[config.mk]
export PLATFORM = asap7
export DESIGN_NAME = sw_debounce_event
export DESIGN_NICKNAME = d
export VERILOG_FILES = /design/src/rtl/sw_debounce_event.sv
export SDC_FILE = /design/constraint.sdc
export NUM_CORES = 1
export LEC_CHECK = 0
export BUFFER_PORTS_ARGS = -buffer_cell BUFx3_ASAP7_75t_R
export CORE_ASPECT_RATIO = 0.8
export CORE_MARGIN = 1
export CORE_UTILIZATION = 40
export CORNER = TC
export CTS_CLUSTER_DIAMETER = 50
export DETAILED_ROUTE_END_ITERATION = 10
export MAX_ROUTING_LAYER = M5
export PLACE_DENSITY = 0.68
export SLEW_MARGIN = 20
export SYNTH_ARGS = -nofsm -noshare
export SYNTH_HDL_FRONTEND = slang
export SYNTH_SLANG_ARGS = --single-unit
[constraint.sdc]
# times in ps, capacitances in fF
create_clock -name CLK -period 515 [get_ports CLK]
set_input_delay 77.25 -clock CLK [delete_from_list [all_inputs] [get_ports CLK]]
set_output_delay 77.25 -clock CLK [all_outputs]
set_load 0.5 [all_outputs]
[src/rtl/sw_debounce_event.sv]
// rtl/sw_debounce_event.sv - per-channel switch debounce with edge pulses and change-event handshake
module sw_debounce_event #(
  parameter int WIDTH           = 8,
  parameter int DEBOUNCE_CYCLES = 250000,
  parameter int CNT_W           = 18
) (
  input  logic             CLK,
  input  logic             RST,
  input  logic [WIDTH-1:0] SYNC_IN,
  output logic [WIDTH-1:0] STABLE,
  output logic [WIDTH-1:0] RISE,
  output logic [WIDTH-1:0] FALL,
  output logic             EVT_VALID,
  output logic [WIDTH-1:0] EVT_DATA,
  output logic [WIDTH-1:0] EVT_CHANGED,
  input  logic             EVT_ACK
);

  // Count value reached on the last disagreeing sample before a new level is accepted.
  localparam logic [CNT_W-1:0] CNT_LAST = CNT_W'(DEBOUNCE_CYCLES - 1);

  logic [CNT_W-1:0] cnt_q [WIDTH];
  logic [CNT_W-1:0] cnt_d [WIDTH];
  logic [WIDTH-1:0] stable_q, stable_d;
  logic [WIDTH-1:0] flip;
  logic [WIDTH-1:0] rise_q, rise_d;
  logic [WIDTH-1:0] fall_q, fall_d;
  logic             evt_valid_q, evt_valid_d;
  logic [WIDTH-1:0] evt_data_q, evt_data_d;
  logic [WIDTH-1:0] evt_changed_q, evt_changed_d;

  // Per-channel disagreement counters; a channel flips after DEBOUNCE_CYCLES consecutive mismatches.
  always_comb begin
    stable_d = stable_q;
    flip     = '0;
    for (int i = 0; i < WIDTH; i++) begin
      cnt_d[i] = cnt_q[i];
      if (SYNC_IN[i] == stable_q[i]) begin
        cnt_d[i] = '0;
      end else if (cnt_q[i] == CNT_LAST) begin
        cnt_d[i]    = '0;
        stable_d[i] = SYNC_IN[i];
        flip[i]     = 1'b1;
      end else begin
        cnt_d[i] = cnt_q[i] + CNT_W'(1);
      end
    end
    rise_d = flip & stable_d;
    fall_d = flip & ~stable_d;
  end

  // Event record: load on first change, coalesce while pending, retire on ack (a same-edge flip starts a fresh event).
  always_comb begin
    evt_valid_d   = evt_valid_q;
    evt_data_d    = evt_data_q;
    evt_changed_d = evt_changed_q;
    if (flip != '0) begin
      evt_valid_d = 1'b1;
      evt_data_d  = stable_d;
      if (evt_valid_q && !EVT_ACK) begin
        evt_changed_d = evt_changed_q | flip;
      end else begin
        evt_changed_d = flip;
      end
    end else if (evt_valid_q && EVT_ACK) begin
      evt_valid_d   = 1'b0;
      evt_changed_d = '0;
    end
  end

  // State registers with synchronous reset that also discards partial counts.
  always_ff @(posedge CLK) begin
    if (RST) begin
      for (int i = 0; i < WIDTH; i++) begin
        cnt_q[i] <= '0;
      end
      stable_q      <= '0;
      rise_q        <= '0;
      fall_q        <= '0;
      evt_valid_q   <= 1'b0;
      evt_data_q    <= '0;
      evt_changed_q <= '0;
    end else begin
      for (int i = 0; i < WIDTH; i++) begin
        cnt_q[i] <= cnt_d[i];
      end
      stable_q      <= stable_d;
      rise_q        <= rise_d;
      fall_q        <= fall_d;
      evt_valid_q   <= evt_valid_d;
      evt_data_q    <= evt_data_d;
      evt_changed_q <= evt_changed_d;
    end
  end

  assign STABLE      = stable_q;
  assign RISE        = rise_q;
  assign FALL        = fall_q;
  assign EVT_VALID   = evt_valid_q;
  assign EVT_DATA    = evt_data_q;
  assign EVT_CHANGED = evt_changed_q;

endmodule

[asap7_excerpts/config.mk]
# Some lines of asap7/config.mk
# The design's config.mk overrides what is set with ?=.
export DONT_USE_CELLS          = *x1p*_ASAP7* *xp*_ASAP7*
export DONT_USE_CELLS          += SDF* ICG*
export PLACE_DENSITY ?= 0.60
export MIN_ROUTING_LAYER       ?= M2
export MIN_CLK_ROUTING_LAYER   ?= M4
export MAX_ROUTING_LAYER       ?= M7
[asap7_excerpts/tech.lef]
# Some lines of asap7/lef/asap7_tech_1x_201209.lef
LAYER M2
  TYPE ROUTING ;
  DIRECTION HORIZONTAL ;
  WIDTH 0.018 ;
  PITCH 0.045 0.036 ;
END M2
LAYER M3
  TYPE ROUTING ;
  DIRECTION VERTICAL ;
  PITCH 0.036 ;
  WIDTH 0.018 ;
END M3
LAYER M4
  TYPE ROUTING ;
  DIRECTION HORIZONTAL ;
  PITCH 0.048 ;
  WIDTH 0.024 ;
END M4
LAYER M5
  TYPE ROUTING ;
  DIRECTION VERTICAL ;
  PITCH 0.048 ;
  WIDTH 0.024 ;
END M5
LAYER M6
  TYPE ROUTING ;
  DIRECTION HORIZONTAL ;
  PITCH 0.064 ;
  WIDTH 0.032 ;
END M6
LAYER M7
  TYPE ROUTING ;
  DIRECTION VERTICAL ;
  PITCH 0.064 ;
  WIDTH 0.032 ;
  TYPE ROUTING ;
  DIRECTION VERTICAL ;
END M7
# Some lines of asap7/lef/asap7sc7p5t_28_R_1x_220121a.lef
SITE asap7sc7p5t
  CLASS CORE ;
  SIZE 0.054 BY 0.270 ;
END asap7sc7p5t
[asap7_excerpts/setRC.tcl]
# Some lines of asap7/setRC.tcl
# Resistance in kohm and capacitance in fF, per um of wire. Final timing uses extracted values instead.
set_layer_rc -layer M2 -resistance 4.62311E-02 -capacitance 1.84542E-01
set_layer_rc -layer M3 -resistance 3.63251E-02 -capacitance 1.53955E-01
set_layer_rc -layer M4 -resistance 2.03083E-02 -capacitance 1.89434E-01
set_layer_rc -layer M5 -resistance 1.93005E-02 -capacitance 1.71593E-01
set_layer_rc -layer M6 -resistance 1.18619E-02 -capacitance 1.76146E-01
set_layer_rc -layer M7 -resistance 1.25311E-02 -capacitance 1.47030E-01
set_wire_rc -signal -resistance 3.23151E-02 -capacitance 1.73323E-01
set_wire_rc -clock -resistance 5.13971E-02 -capacitance 1.44549E-01
[asap7_excerpts/cells.lib]
/* Parts of the Liberty data used for synthesis and timing (excerpt, values as in the source). It
   holds, for a selection of cell families, the type with the most total area after synthesis of run
   1. It also covers part of the worst setup path after synthesis of run 1. Delay tables are given
   for some arcs of that path, cut to the rows and columns near its slews and loads. Where several
   tables fit an arc's edges, the slowest sets its delay; tables that set no delay on this path are
   left out. All files have the units and conditions of the first. Everything else is left out. */
/* asap7/lib/NLDM/asap7sc7p5t_SEQ_RVT_TT_nldm_220123.lib */
library (asap7sc7p5t_SEQ_RVT_TT_nldm_220123) {
  delay_model : table_lookup;
  capacitive_load_unit (1,ff);
  leakage_power_unit : "1pW";
  time_unit : "1ps";
  voltage_unit : "1V";
  input_threshold_pct_fall : 50;
  input_threshold_pct_rise : 50;
  nom_temperature : 25;
  nom_voltage : 0.7;
  output_threshold_pct_fall : 50;
  output_threshold_pct_rise : 50;
  slew_lower_threshold_pct_fall : 10;
  slew_lower_threshold_pct_rise : 10;
  slew_upper_threshold_pct_fall : 90;
  slew_upper_threshold_pct_rise : 90;
  operating_conditions (PVT_0P7V_25C) {
    process : 1;
    temperature : 25;
    voltage : 0.7;
  }
  lu_table_template (delay_template_7x7) {
    variable_1 : input_net_transition;
    variable_2 : total_output_net_capacitance;
  }
  cell (DFFHQNx1_ASAP7_75t_R) {
    area : 0.2916;
    leakage_power () {
      value : 229.737;
    }
    pin (QN) {
      direction : output;
      function : "IQN";
      max_capacitance : 46.08;
      timing () {
        related_pin : "CLK";
        timing_sense : non_unate;
        timing_type : rising_edge;
        cell_fall (delay_template_7x7) {
          index_1 ("5, 10, 20");
          index_2 ("2.88, 5.76, 11.52");
          values ( \
            "58.9449, 71.3712, 92.0028", \
            "60.6831, 73.1098, 93.7363", \
            "63.9543, 76.3841, 97.0178" \
          );
        }
      }
    }
    pin (CLK) {
      direction : input;
      capacitance : 0.474736;
      rise_capacitance : 0.474467;
      fall_capacitance : 0.474736;
    }
    pin (D) {
      direction : input;
      capacitance : 0.558822;
      rise_capacitance : 0.558822;
      fall_capacitance : 0.555706;
    }
    ff (IQN,IQNN) {
      clocked_on : "CLK";
      next_state : "!D";
    }
  }
}
/* asap7/lib/NLDM/asap7sc7p5t_SIMPLE_RVT_TT_nldm_211120.lib.gz */
library (asap7sc7p5t_SIMPLE_RVT_TT_nldm_211120) {
  lu_table_template (delay_template_7x7_x1) {
    variable_1 : input_net_transition;
    variable_2 : total_output_net_capacitance;
  }
  cell (AND2x2_ASAP7_75t_R) {
    area : 0.08748;
    pin (Y) {
      direction : output;
      function : "(A * B)";
      max_capacitance : 92.16;
      timing () {
        related_pin : "B";
        timing_sense : positive_unate;
        timing_type : combinational;
        cell_rise (delay_template_7x7_x1) {
          index_1 ("5, 10");
          index_2 ("1.44, 2.88");
          values ( \
            "19.3874, 22.9997", \
            "21.042, 24.6474" \
          );
        }
      }
    }
    pin (A) {
      direction : input;
      capacitance : 0.483326;
      rise_capacitance : 0.483326;
      fall_capacitance : 0.470103;
    }
    pin (B) {
      direction : input;
      capacitance : 0.526322;
      rise_capacitance : 0.526025;
      fall_capacitance : 0.526322;
    }
  }
  cell (AND3x1_ASAP7_75t_R) {
    area : 0.08748;
    leakage_power () {
      value : 100.76;
    }
    pin (Y) {
      direction : output;
      function : "(A * B * C)";
      max_capacitance : 46.08;
    }
    pin (A) {
      direction : input;
      capacitance : 0.589755;
      rise_capacitance : 0.589102;
      fall_capacitance : 0.589755;
    }
    pin (B) {
      direction : input;
      capacitance : 0.553015;
      rise_capacitance : 0.553015;
      fall_capacitance : 0.541101;
    }
    pin (C) {
      direction : input;
      capacitance : 0.55229;
      rise_capacitance : 0.55229;
      fall_capacitance : 0.539277;
    }
  }
  cell (NAND2x1_ASAP7_75t_R) {
    area : 0.08748;
    leakage_power () {
      value : 91.2355;
    }
    pin (Y) {
      direction : output;
      function : "(!A) + (!B)";
      max_capacitance : 46.08;
    }
    pin (A) {
      direction : input;
      capacitance : 0.990183;
      rise_capacitance : 0.990183;
      fall_capacitance : 0.953971;
    }
    pin (B) {
      direction : input;
      capacitance : 0.990331;
      rise_capacitance : 0.988843;
      fall_capacitance : 0.990331;
    }
  }
  cell (OR4x1_ASAP7_75t_R) {
    area : 0.10206;
    pin (Y) {
      direction : output;
      function : "(A) + (B) + (C) + (D)";
      max_capacitance : 46.08;
      timing () {
        related_pin : "D";
        timing_sense : positive_unate;
        timing_type : combinational;
        cell_fall (delay_template_7x7_x1) {
          index_1 ("20, 40, 80");
          index_2 ("0.72, 1.44, 2.88, 5.76, 11.52");
          values ( \
            "39.549, 43.6281, 50.2253, 61.2706, 80.98", \
            "42.9612, 47.0284, 53.5922, 64.6341, 84.3385", \
            "47.8582, 52.0525, 58.8766, 70.0989, 89.9795" \
          );
        }
      }
    }
    pin (A) {
      direction : input;
      capacitance : 0.596175;
      rise_capacitance : 0.596175;
      fall_capacitance : 0.592498;
    }
    pin (B) {
      direction : input;
      capacitance : 0.551855;
      rise_capacitance : 0.541074;
      fall_capacitance : 0.551855;
    }
    pin (C) {
      direction : input;
      capacitance : 0.547777;
      rise_capacitance : 0.537029;
      fall_capacitance : 0.547777;
    }
    pin (D) {
      direction : input;
      capacitance : 0.567232;
      rise_capacitance : 0.554792;
      fall_capacitance : 0.567232;
    }
  }
  cell (OR5x1_ASAP7_75t_R) {
    area : 0.11664;
    pin (Y) {
      direction : output;
      function : "(A) + (B) + (C) + (D) + (E)";
      max_capacitance : 46.08;
      timing () {
        related_pin : "B";
        timing_sense : positive_unate;
        timing_type : combinational;
        cell_fall (delay_template_7x7_x1) {
          index_1 ("20, 40, 80, 160");
          index_2 ("1.44, 2.88, 5.76, 11.52");
          values ( \
            "48.015, 55.2629, 67.1346, 87.6673", \
            "52.3407, 59.5825, 71.4489, 92.0036", \
            "60.2643, 67.7799, 79.8665, 100.514", \
            "71.9537, 79.4567, 91.8224, 112.855" \
          );
        }
      }
      timing () {
        related_pin : "D";
        timing_sense : positive_unate;
        timing_type : combinational;
        cell_fall (delay_template_7x7_x1) {
          index_1 ("10, 20, 40, 80");
          index_2 ("2.88, 5.76");
          values ( \
            "57.6235, 69.4994", \
            "59.6515, 71.5095", \
            "63.1926, 75.0521", \
            "68.937, 80.9289" \
          );
        }
      }
    }
    pin (A) {
      direction : input;
      capacitance : 0.516661;
      rise_capacitance : 0.516661;
      fall_capacitance : 0.515297;
    }
    pin (B) {
      direction : input;
      capacitance : 0.469667;
      rise_capacitance : 0.458156;
      fall_capacitance : 0.469667;
    }
    pin (C) {
      direction : input;
      capacitance : 0.468006;
      rise_capacitance : 0.456165;
      fall_capacitance : 0.468006;
    }
    pin (D) {
      direction : input;
      capacitance : 0.468636;
      rise_capacitance : 0.457041;
      fall_capacitance : 0.468636;
    }
    pin (E) {
      direction : input;
      capacitance : 0.505944;
      rise_capacitance : 0.493509;
      fall_capacitance : 0.505944;
    }
  }
  cell (XOR2x2_ASAP7_75t_R) {
    area : 0.16038;
    pin (Y) {
      direction : output;
      function : "(A * !B) + (!A * B)";
      max_capacitance : 92.16;
      timing () {
        related_pin : "B";
        timing_sense : negative_unate;
        timing_type : combinational;
        when : "A";
        cell_rise (delay_template_7x7_x1) {
          index_1 ("5, 10, 20");
          index_2 ("1.44, 2.88, 5.76");
          values ( \
            "32.5345, 36.3248, 42.84", \
            "34.2749, 38.0655, 44.5554", \
            "37.7394, 41.5295, 48.0387" \
          );
        }
      }
    }
    pin (A) {
      direction : input;
      capacitance : 0.920837;
      rise_capacitance : 0.839147;
      fall_capacitance : 0.920837;
    }
    pin (B) {
      direction : input;
      capacitance : 0.972031;
      rise_capacitance : 0.972031;
      fall_capacitance : 0.964337;
    }
  }
}
---- Word-level counts from Yosys, hierarchy flattened ----
Memories as Yosys holds them, arrays and structs flattened.
Cells that the tools add are included.
storage, ports and cells
  memories ................................ 1
  register bits ........................... 41
  bits of input ports ..................... 11
  memory bits (writable) .................. 144
  output and inout port bits .............. 41
  logic and storage cells ................. 112
memory list
  name   depth  bits a word  read ports  clocked after memory_dff  write ports  RTL line  text
  cnt_q  8      18           8           0                         8            22        logic [CNT_W-1:0] cnt_q [WIDTH];
operators by class
  bitwise operators ....................... 12
  $add $sub $neg .......................... 8
  multiplexer cells ....................... 64
  equality and inequality tests ........... 16
  reductions and logical operators ........ 5
operator list
  operator                                                         count
  18-bit 2-to-1 mux                                                24
  18-bit by 1-bit adder with 18-bit output, second input constant  8
  18-bit == test, second input constant                            8
  1-bit 2-to-1 mux                                                 37
  8-bit 2-to-1 mux                                                 3
  8-bit bitwise AND                                                2
  1-bit == test                                                    8
  8-bit inverter                                                   1
  1-bit OR                                                         8
  8-bit OR                                                         1
  8-bit nonzero test                                               1
  1-bit logical AND                                                2
  2-bit nonzero test                                               1
  1-bit logical NOT                                                1

---- Depth between registers and ports, before layout ----
Gate-level depths: netlist of run 1.
  depth after elaboration ................. 6
  mapped depth ............................ 8
  mapped depth without buffers ............ 6

---- Worst setup path after synthesis of run 1 ----
No wires, ideal clock.
  kind .................................... register to register
  start ................................... memory cnt_q[7][1] (netlist: cnt_q[1][55])
  end ..................................... memory cnt_q[7][17] (netlist: cnt_q[1][71])
  setup slack ............................. 151.0 ps
  setup time .............................. 17.3 ps
  data required time ...................... 497.7 ps
  period minus slack after synthesis ...... 364.0 ps
  arrival ................................. 346.7 ps
  path buffers ............................ 0
  cell stages (with the launch flop) ...... 7
  cells stage by stage .................... DFFHQNx1 -> OR5x1 -> OR5x1 -> OR4x1 -> OR4x1 -> XOR2x2 -> AND2x2
RTL lines
  element          RTL line
  start, declared  22

---- Cells and area after synthesis of run 1, for the excerpt's cell types ----
instances and area
  library cell      count  total area (um^2)
  DFFHQNx1          185    53.946
  AND3x1            107    9.360
  NAND2x1           86     7.523
  XOR2x2            35     5.613
  AND2x2            54     4.724
  OR4x1             31     3.164
  OR5x1             27     3.149
  other types (17)  402    33.709
  all cells         927    121.189

---- Slew, load and delay along the worst setup path after synthesis of run 1 ----
No wires, ideal clock.
start of the path
  kind .................................... register to register
  launch clock arrival .................... 0.0 ps
arcs
  library cell  arc        transitions   input transition (ps)  load (fF)  cell delay (ps)
  DFFHQNx1      CLK -> QN  rise -> fall  0.0                    4.22       63.0
  OR5x1         B -> Y     fall -> fall  43.4                   3.48       62.8
  OR5x1         D -> Y     fall -> fall  35.6                   3.58       65.3
  OR4x1         D -> Y     fall -> fall  36.1                   3.58       55.6
  OR4x1         D -> Y     fall -> fall  33.4                   1.51       46.2
  XOR2x2        B -> Y     fall -> rise  20.0                   0.53       35.3
  AND2x2        B -> Y     rise -> rise  8.9                    0.56       18.5
at the end point
  arrival ................................. 346.7 ps
  data required time ...................... 497.7 ps
  setup slack ............................. 151.0 ps

==> results of run 1 <==
[power breakdown]
group,internal [W],total [W],leakage [nW],switching [W]
clock,0.000241,0.000399,9.29,0.000158
combinational,0.00000731,0.0000192,77.6,0.0000118
sequential,0.000427,0.000430,40.5,0.00000294
total,0.000675,0.000849,127,0.000173
[through the flow]
stage,hold slack [ps],std cells,utilization
after floorplan,59.2,927,-
after global placement,64.8,1073,0.428
after detailed placement,64.6,1073,0.428
after CTS,7.85,1104,0.449
after global routing,5.04,1104,0.449
final,9.97,1104,0.449
[area by class of cell]
class | instances | share of cell area
well taps | 114 | 0.0248
multi-input cells | 613 | 0.456
repair buffers | 52 | 0.0340
inverters | 109 | 0.0356
clock buffers | 26 | 0.0433
flip-flops and latches | 185 | 0.403
clock inverters | 5 | 0.00327
[flip-flops by register name, summed over array words and instances, names as in the netlist]
name and cells:
EVT_CHANGED 8, EVT_DATA 8, EVT_VALID 1, FALL 8, RISE 8, STABLE 8
cnt_q 144
[kinds of logic (layout without fill, tap and decap cells)]
group	count (synthesis)	after routing	share of synthesized area
flip-flops	185	185	0.445
AO/OA/AOI/OAI	71	71	0.0622
XOR/XNOR	44	44	0.0582
buffers and inverters	129	192	0.0515
AND/OR/NAND/NOR	498	498	0.383
[worst min path at each step]
stage	from	endpoint	slack (ps)	depth (start not counted)
after global routing	SYNC_IN[6]	RISE[6]	5	2
after CTS	SYNC_IN[6]	RISE[6]	8	2
after detailed placement	STABLE[1]	RISE[1]	65	1
after floorplan	STABLE[1]	RISE[1]	59	1
after global placement	cnt_q[1][33]	cnt_q[1][33]	65	2
final	SYNC_IN[6]	RISE[6]	10	2
[placed cells by master (no fill, tap or decap), drive strengths merged, types with 10 or more instances in the layout]
| cell type | n |
|---|---|
| OR5 | 27 |
| NAND2 | 86 |
| AND3 | 107 |
| AND4 | 40 |
| AND2 | 54 |
| XOR2 | 35 |
| BUF | 78 |
| AND5 | 10 |
| OAI21 | 29 |
| OR3 | 55 |
| INV | 114 |
| NOR2 | 39 |
| OA21 | 17 |
| OR2 | 39 |
| DFFHQN | 185 |
| AO21 | 18 |
| OR4 | 31 |
[layer usage]
metal  share of wire  wire length, um  vias up  global-route usage
M7                 0                0        -                   -
M6                 0                0        0                   -
M5             0.017               34        0              0.0140
M4             0.063              129       42              0.0191
M3              0.44              900      293               0.117
M2              0.48              982     4208               0.177
M1                 -                -     3265                   -
[worst max-delay path, delay by kind of cell, from the launching register on]
kind          cells  cell delay, ps
flops             1              74
xor+xnor          1              36
simple gates      5             256
==> flow_metrics.tcl, run 1 <==
set metrics [dict create \
    clkTransAtPathRegs_ps 19 \
    cts_hold_buf 0 \
    worstSetupStartpointType "flip-flop" \
    finalCriticalPeriod_ps 382 \
    required_ps 586 \
    ys_ff_latch 185 \
    drive_gt1_frac 0.242 \
    ys_async_sr_fraction 0 \
    io_pins 52 \
    die_w_um 21.5 \
    critPathKind "reg2reg" \
    vias_per_cell 7.07 \
    synthTopCellsByArea "DFFHQNx1, AND3x1, NAND2x1, XOR2x2, OR3x1" \
    multi_input_area_sq_um 61.0 \
    cp_max_fo 6 \
    finClkSkew_ps 8.08 \
    clockRootBuffer "BUFx4" \
    hpwl_um 1470 \
    slowest_stage "DFFHQNx1" \
    grt_usage 0.0868 \
    regToRegSetupSlack_ps 133 \
    ys_top_cells_by_count "DFFHQNx1, INVx1, AND3x1" \
    post_dp_cell_area_sq_um 128 \
    drv_cap 0 \
    yosys_warnings 1 \
    htreeDepth 4 \
    cts_tree "done" \
    min_path_type "in2reg" \
    clock_latency_ps 88 \
    num_antenna_cells 0 \
    drt_wl_total_um 2050 \
    outcome "finished clean" \
    wl_per_cell_um 1.85 \
    synth_cell_type_count 24 \
    peakVddDrop_v 0.00265 \
    grt_pass1_vias 6900 \
    tightest_slew_ps 123 \
    yosysMostFrequentCell "DFFHQNx1" \
    ant_nets 0 \
    design_area_sq_um 134 \
    r2r-start "cnt_q[1][54]" \
    drv_slew 0 \
    slowest_delay_ps 74 \
    startpoint "cnt_q[1][54]" \
    start_util 0.406 \
    fmax_mhz 2620 \
    p_leak_nw 127 \
    fin_ws_ps 133 \
    fin_setup_tns_ps 0 \
    postCtsSetupBuffers 0 \
    place_worst_setup_slack_ps 134 \
    rows 57 \
    rsz0062_at_grt "no" \
    setup_viol 0 \
    area_growth_pct 10.4 \
    layout.nets 989 \
    grt_pass1_wl_um 3280 \
    totalPowerFinal_w 0.000849 \
    core-area_sq_um 298 \
    dr_total_vias 7808 \
    slew_headroom 0.616 \
    crit_end "cnt_q[1][71]" \
    drt_iter0_drc 199 \
    avgSynthCellArea_sq_um 0.131 \
    fillers 1422 \
    p_per_area_nw_per_um2 6340 \
    hold_viol 0 \
    final-seq-area_sq_um 53.9 \
    timing.rr.end "cnt_q[1][71]" \
    synth_seq_area_share 0.445 \
    yosysTopAreaCell "DFFHQNx1" \
    syn_nets 938 \
    fin_crit_sh 0.741 \
    die_area_sq_um 377 \
    synth_top_area_frac 0.445 \
    grt_start_max_net_pins 34 \
    synthFlopType "DFFHQNx1" \
    numCtsBuffers 17 \
    path_cells "OR5x1 -> OR5x1 -> OR4x1 -> OR4x1 -> XOR2x2 -> AND2x2" \
    clock_path_buffers 2 \
    cts.sinks 185 \
    io_buffers 51 \
    drc_errors 0 \
    dieHeight_um 17.6 \
    cts_resized 0 \
    grt_overflow 0 \
    dr.pass1.iters 4 \
    worstRegToRegCells 6 \
    synthCells 927 \
    arrival_ps 452 \
    gp_congestion 0.606 \
    crit_path_end_kind "flip-flop" \
    syn-cell-area_sq_um 121 \
]
(Power assumes the default switching activity.)
==> run 2: changes to the inputs <==
- clock period: 515 -> 400 ps (I/O delays scaled with it)
==> flow_metrics.tcl, run 2 (synthesis gave the netlist of run 1 again) <==
set metrics [dict create \
    slew_headroom 0.607 \
    regToRegSetupSlack_ps 34 \
    num_antenna_cells 0 \
    ant_nets 0 \
    wl_per_cell_um 1.85 \
    tightest_slew_ps 126 \
    p_int_w 0.000767 \
    grt_start_max_net_pins 26 \
    core-area_sq_um 298 \
    finalCriticalPeriod_ps 366 \
    clockRootBuffer "BUFx4" \
    layout.nets 1007 \
    worstSetupStartpointType "flip-flop" \
    largest_register_ffs 144 \
    arrival_ps 437 \
    pwr-share-clk 0.431 \
    drt_wl_total_um 2070 \
    dieHeight_um 17.6 \
    dr_total_vias 7897 \
    cts_resized 0 \
    route.m3.wl_um 889 \
    wl_m2_um 989 \
    dr.pass1.iters 4 \
    cts.sinks 185 \
    postCtsSetupBuffers 0 \
    crit_path_end_kind "flip-flop" \
    rows 57 \
    swShare 0.247 \
    htreeDepth 4 \
    cp_max_fo 6 \
    finClkSkew_ps 8.19 \
    power.share.sequential 0.541 \
    drv_cap 0 \
    die_area_sq_um 377 \
    drive_gt1_frac 0.257 \
    fin_crit_sh 0.915 \
    switchingPower_w 0.000252 \
    p_per_area_nw_per_um2 7520 \
    vias_per_cell 7.03 \
    area_growth_pct 11.9 \
    grt_pass1_vias 7112 \
    grt_overflow 0 \
    largest-register "cnt_q" \
    final_core_util 0.454 \
    post_dp_cell_area_sq_um 128 \
    clock_latency_ps 89 \
    drc_errors 0 \
    hpwl_um 1520 \
    io_pins 52 \
    numCtsBuffers 17 \
    multi_input_area_sq_um 61.0 \
    fin_setup_tns_ps 0 \
    fmax_mhz 2730 \
    critPathKind "reg2reg" \
    grt_pass1_wl_um 3360 \
    drt_iter0_drc 243 \
    die_w_um 21.5 \
    start_util 0.406 \
    pwr-share-comb 0.028 \
    required_ps 471 \
    final_common_cell "DFFHQNx1" \
    io_buffers 51 \
    setup_viol 0 \
    clock_path_buffers 2 \
    hold_viol 0 \
    layout_common_cells "DFFHQNx1, INVx1, AND3x1, NAND2x1, BUFx3" \
    clkTransAtPathRegs_ps 21 \
    min_path_type "in2reg" \
    gp_congestion 0.597 \
    grt_usage 0.0887 \
    design_area_sq_um 136 \
    peakVddDrop_v 0.00282 \
    drv_slew 0 \
    cts_hold_buf 8 \
    outcome "finished clean" \
    rsz0062_at_grt "no" \
    fillers 1415 \
    wl_m4_um 154 \
    totalPowerFinal_w 0.00102 \
    cts_tree "done" \
    p_leak_nw 128 \
    final-seq-area_sq_um 53.9 \
]
run 2: final timing paths:
kind | from | endpoint | depth (start not counted)
setup / recovery | cnt_q[1][4] | cnt_q[1][17] | 6
hold reg to reg | STABLE[1] | RISE[1] | 1
setup reg to reg | cnt_q[1][4] | cnt_q[1][17] | 6
hold / removal | SYNC_IN[0] | RISE[0] | 3
run 2: final cells by class:
cell class | instances | share of cell area
Clock buffer | 19 | 0.0266
Clock inverter | 13 | 0.0215
Inverter | 109 | 0.0352
Multi-Input combinational cell | 613 | 0.450
Sequential cell | 185 | 0.398
Tap cell | 114 | 0.0245
Timing Repair Buffer | 70 | 0.0443
run 2: critical path, stage by stage, from the launching register on:
cell      delay, ps
DFFHQNx1         66
OR5x1            67
OR5x1            55
OR5x1            68
OR3x1            41
XOR2x2           35
AND2x2           19
run 2: metal layers:
layer	track usage	vias to the layer above	share of wire
M1	-	3302	-
M2	0.180	4251	0.48
M3	0.118	300	0.43
M4	0.0214	44	0.074
M5	0.0152	0	0.019
M6	-	0	0
M7	-	-	0
run 2: power by group through the flow:
stage                     combinational (W)  sequential (W)  clock, W
after global routing              0.0000303        0.000551  0.000461
final                             0.0000287        0.000551  0.000439
after detailed placement          0.0000274        0.000573         0
after global placement            0.0000273        0.000573         0
after CTS                         0.0000289        0.000552  0.000446
after floorplan                   0.0000211        0.000573         0
run 2: per-stage QoR:
step / worst slack [ps] / hold WS (ps) / cells
floorplan: 36.0 / 59.2 / 927
global placement: 36.4 / 63.6 / 1083
detailed placement: 35.0 / 64.7 / 1083
CTS: 34.7 / 5.41 / 1123
global route: 25.3 / 3.05 / 1123
finish: 34.1 / 8.52 / 1123
==> run 3: changes to the inputs <==
- clock period: 400 -> 340 ps (I/O delays scaled with it)
==> flow_metrics.tcl, run 3 (synthesis gave the netlist of run 1 again) <==
set metrics [dict create \
    worstRegToRegCells 7 \
    peakVddDrop_v 0.00315 \
    numCtsBuffers 17 \
    regToRegSetupSlack_ps 7 \
    startpoint "cnt_q[0][18]" \
    slew_headroom 0.618 \
    num_antenna_cells 0 \
    wl_m2_um 1000 \
    outcome "finished clean" \
    fin_ws_ps 6.71 \
    min_to "RISE[5]" \
    clock_path_buffers 2 \
    largest_register_ffs 144 \
    dieHeight_um 17.6 \
    area_growth_pct 15.4 \
    multi_input_area_sq_um 61.1 \
    grt_pass1_vias 7342 \
    rows 57 \
    clockRootBuffer "BUFx4" \
    cp_common_cell "OR4x1" \
    cp_max_fo 6 \
    final-seq-area_sq_um 53.9 \
    grt_overflow 0 \
    fillers 1452 \
    fmax_mhz 3000 \
    route.m3.wl_um 932 \
    finClkSkew_ps 6.75 \
    critPathKind "reg2reg" \
    grt_pass1_wl_um 3420 \
    dr.pass1.iters 4 \
    slowest_stage "DFFHQNx1" \
    io_pins 52 \
    setup_viol 0 \
    htreeDepth 4 \
    drt_iter0_drc 137 \
    dr_total_vias 8124 \
    vias_per_cell 6.85 \
    hold_viol 0 \
    place_worst_setup_slack_ps -0.848 \
    finalCriticalPeriod_ps 333 \
    final_common_cell "DFFHQNx1" \
    start_util 0.406 \
    crit_path_end_kind "flip-flop" \
    wl_per_cell_um 1.79 \
    path_cells "OR4x1 -> OR4x1 -> OR4x1 -> AND4x1 -> BUFx3 -> AO221x1 -> OAI21x1" \
    cts_tree "done" \
    min_path_type "in2reg" \
    wl_m4_um 138 \
    crit_family "simple AND/OR/NAND/NOR gates" \
    tightest_slew_ps 122 \
    arrival_ps 404 \
    die_area_sq_um 377 \
    p_leak_nw 139 \
    drv_cap 0 \
    drt_wl_total_um 2120 \
    drc_errors 0 \
    drv_slew 0 \
    p_per_area_nw_per_um2 8470 \
    fin_crit_sh 0.980 \
    largest-register "cnt_q" \
    holdCritStartpoint "SYNC_IN[5]" \
    final_core_util 0.469 \
    crit_buf_inv 1 \
    required_ps 411 \
    hold_path_depth 3 \
    grt_usage 0.0908 \
    clkTransAtPathRegs_ps 18 \
    worstSetupStartpointType "flip-flop" \
    grt_start_max_net_pins 34 \
    clock_latency_ps 88 \
    io_buffers 51 \
    slowest_delay_ps 66 \
    r2r-start "cnt_q[0][18]" \
    layout_common_cells "DFFHQNx1, BUFx3, INVx1, AND3x1, NAND2x1" \
    ant_nets 0 \
    hpwl_um 1560 \
    drive_gt1_frac 0.302 \
    die_w_um 21.5 \
    gp_congestion 0.595 \
    layout.nets 1071 \
    timing.rr.end "EVT_DATA[5]" \
    core-area_sq_um 298 \
    cts.sinks 185 \
]
run 3: cell count changes in the layout (fill, tap and decap cells not counted), sizes merged:
cell and change:
BUF +65, CKINVDC -5, INV +3
run 3: worst register-to-register path, stage delays in order, from the launching register on:
cell	delay [ps]
DFFHQNx1	66
OR4x1	45
OR4x1	45
OR4x1	48
AND4x1	36
BUFx3	32
AO221x1	37
OAI21x1	10
run 3: layout make-up:
type                            count  share of cell area
Timing Repair Buffer              134              0.0822
Clock inverter                     11              0.0105
Multi-Input combinational cell    613               0.437
Sequential cell                   185               0.386
Inverter                          109              0.0341
Tap cell                          114              0.0238
Clock buffer                       20              0.0272
run 3: timing repair:
action                                 in CTS  in global routing
setup endpoints to repair                   3                 17
resized for setup                           1                  1
endpoints found under the hold margin      16                  4
setup buffers                               0                  1
hold buffers                               11                  4
run 3: worst max-delay path by stage:
stage / endpoint / slack [ps] / cells past startpoint
final: EVT_DATA[5] / 7 / 7
after global routing: EVT_DATA[5] / -0.0005 / 7
after CTS: EVT_DATA[5] / 7 / 7
after floorplan: cnt_q[1][71] / -23 / 7
after detailed placement: EVT_DATA[3] / -0.8 / 6
after global placement: EVT_DATA[7] / 5 / 6
run 3: through the flow:
step	TNS [ps]	hold slack (ps)	std cells	total power (W)	area (sq um)
final	0	3.29	1186	0.00118	140
after global routing	0	0.352	1186	0.00121	140
after CTS	0	0.668	1181	0.00119	140
after detailed placement	-0.848	65.2	1139	0.000707	133
after global placement	0	64.8	1139	0.000707	133
after floorplan	-49.6	53.6	927	0.000698	121
run 3: routing by layer:
metal,vias up,global-route usage,part of all wire
M6,0,-,0
M1,3429,-,-
M4,48,0.0202,0.065
M2,4373,0.179,0.47
M7,-,-,0
M5,0,0.0194,0.022
M3,274,0.124,0.44
run 3: power by group:
group	internal, W	switching (W)	leakage, nW	total [W]
clock	0.000247	0.000252	6.89	0.000499
combinational	0.0000160	0.0000212	92.1	0.0000373
sequential	0.000646	0.00000267	40.5	0.000649
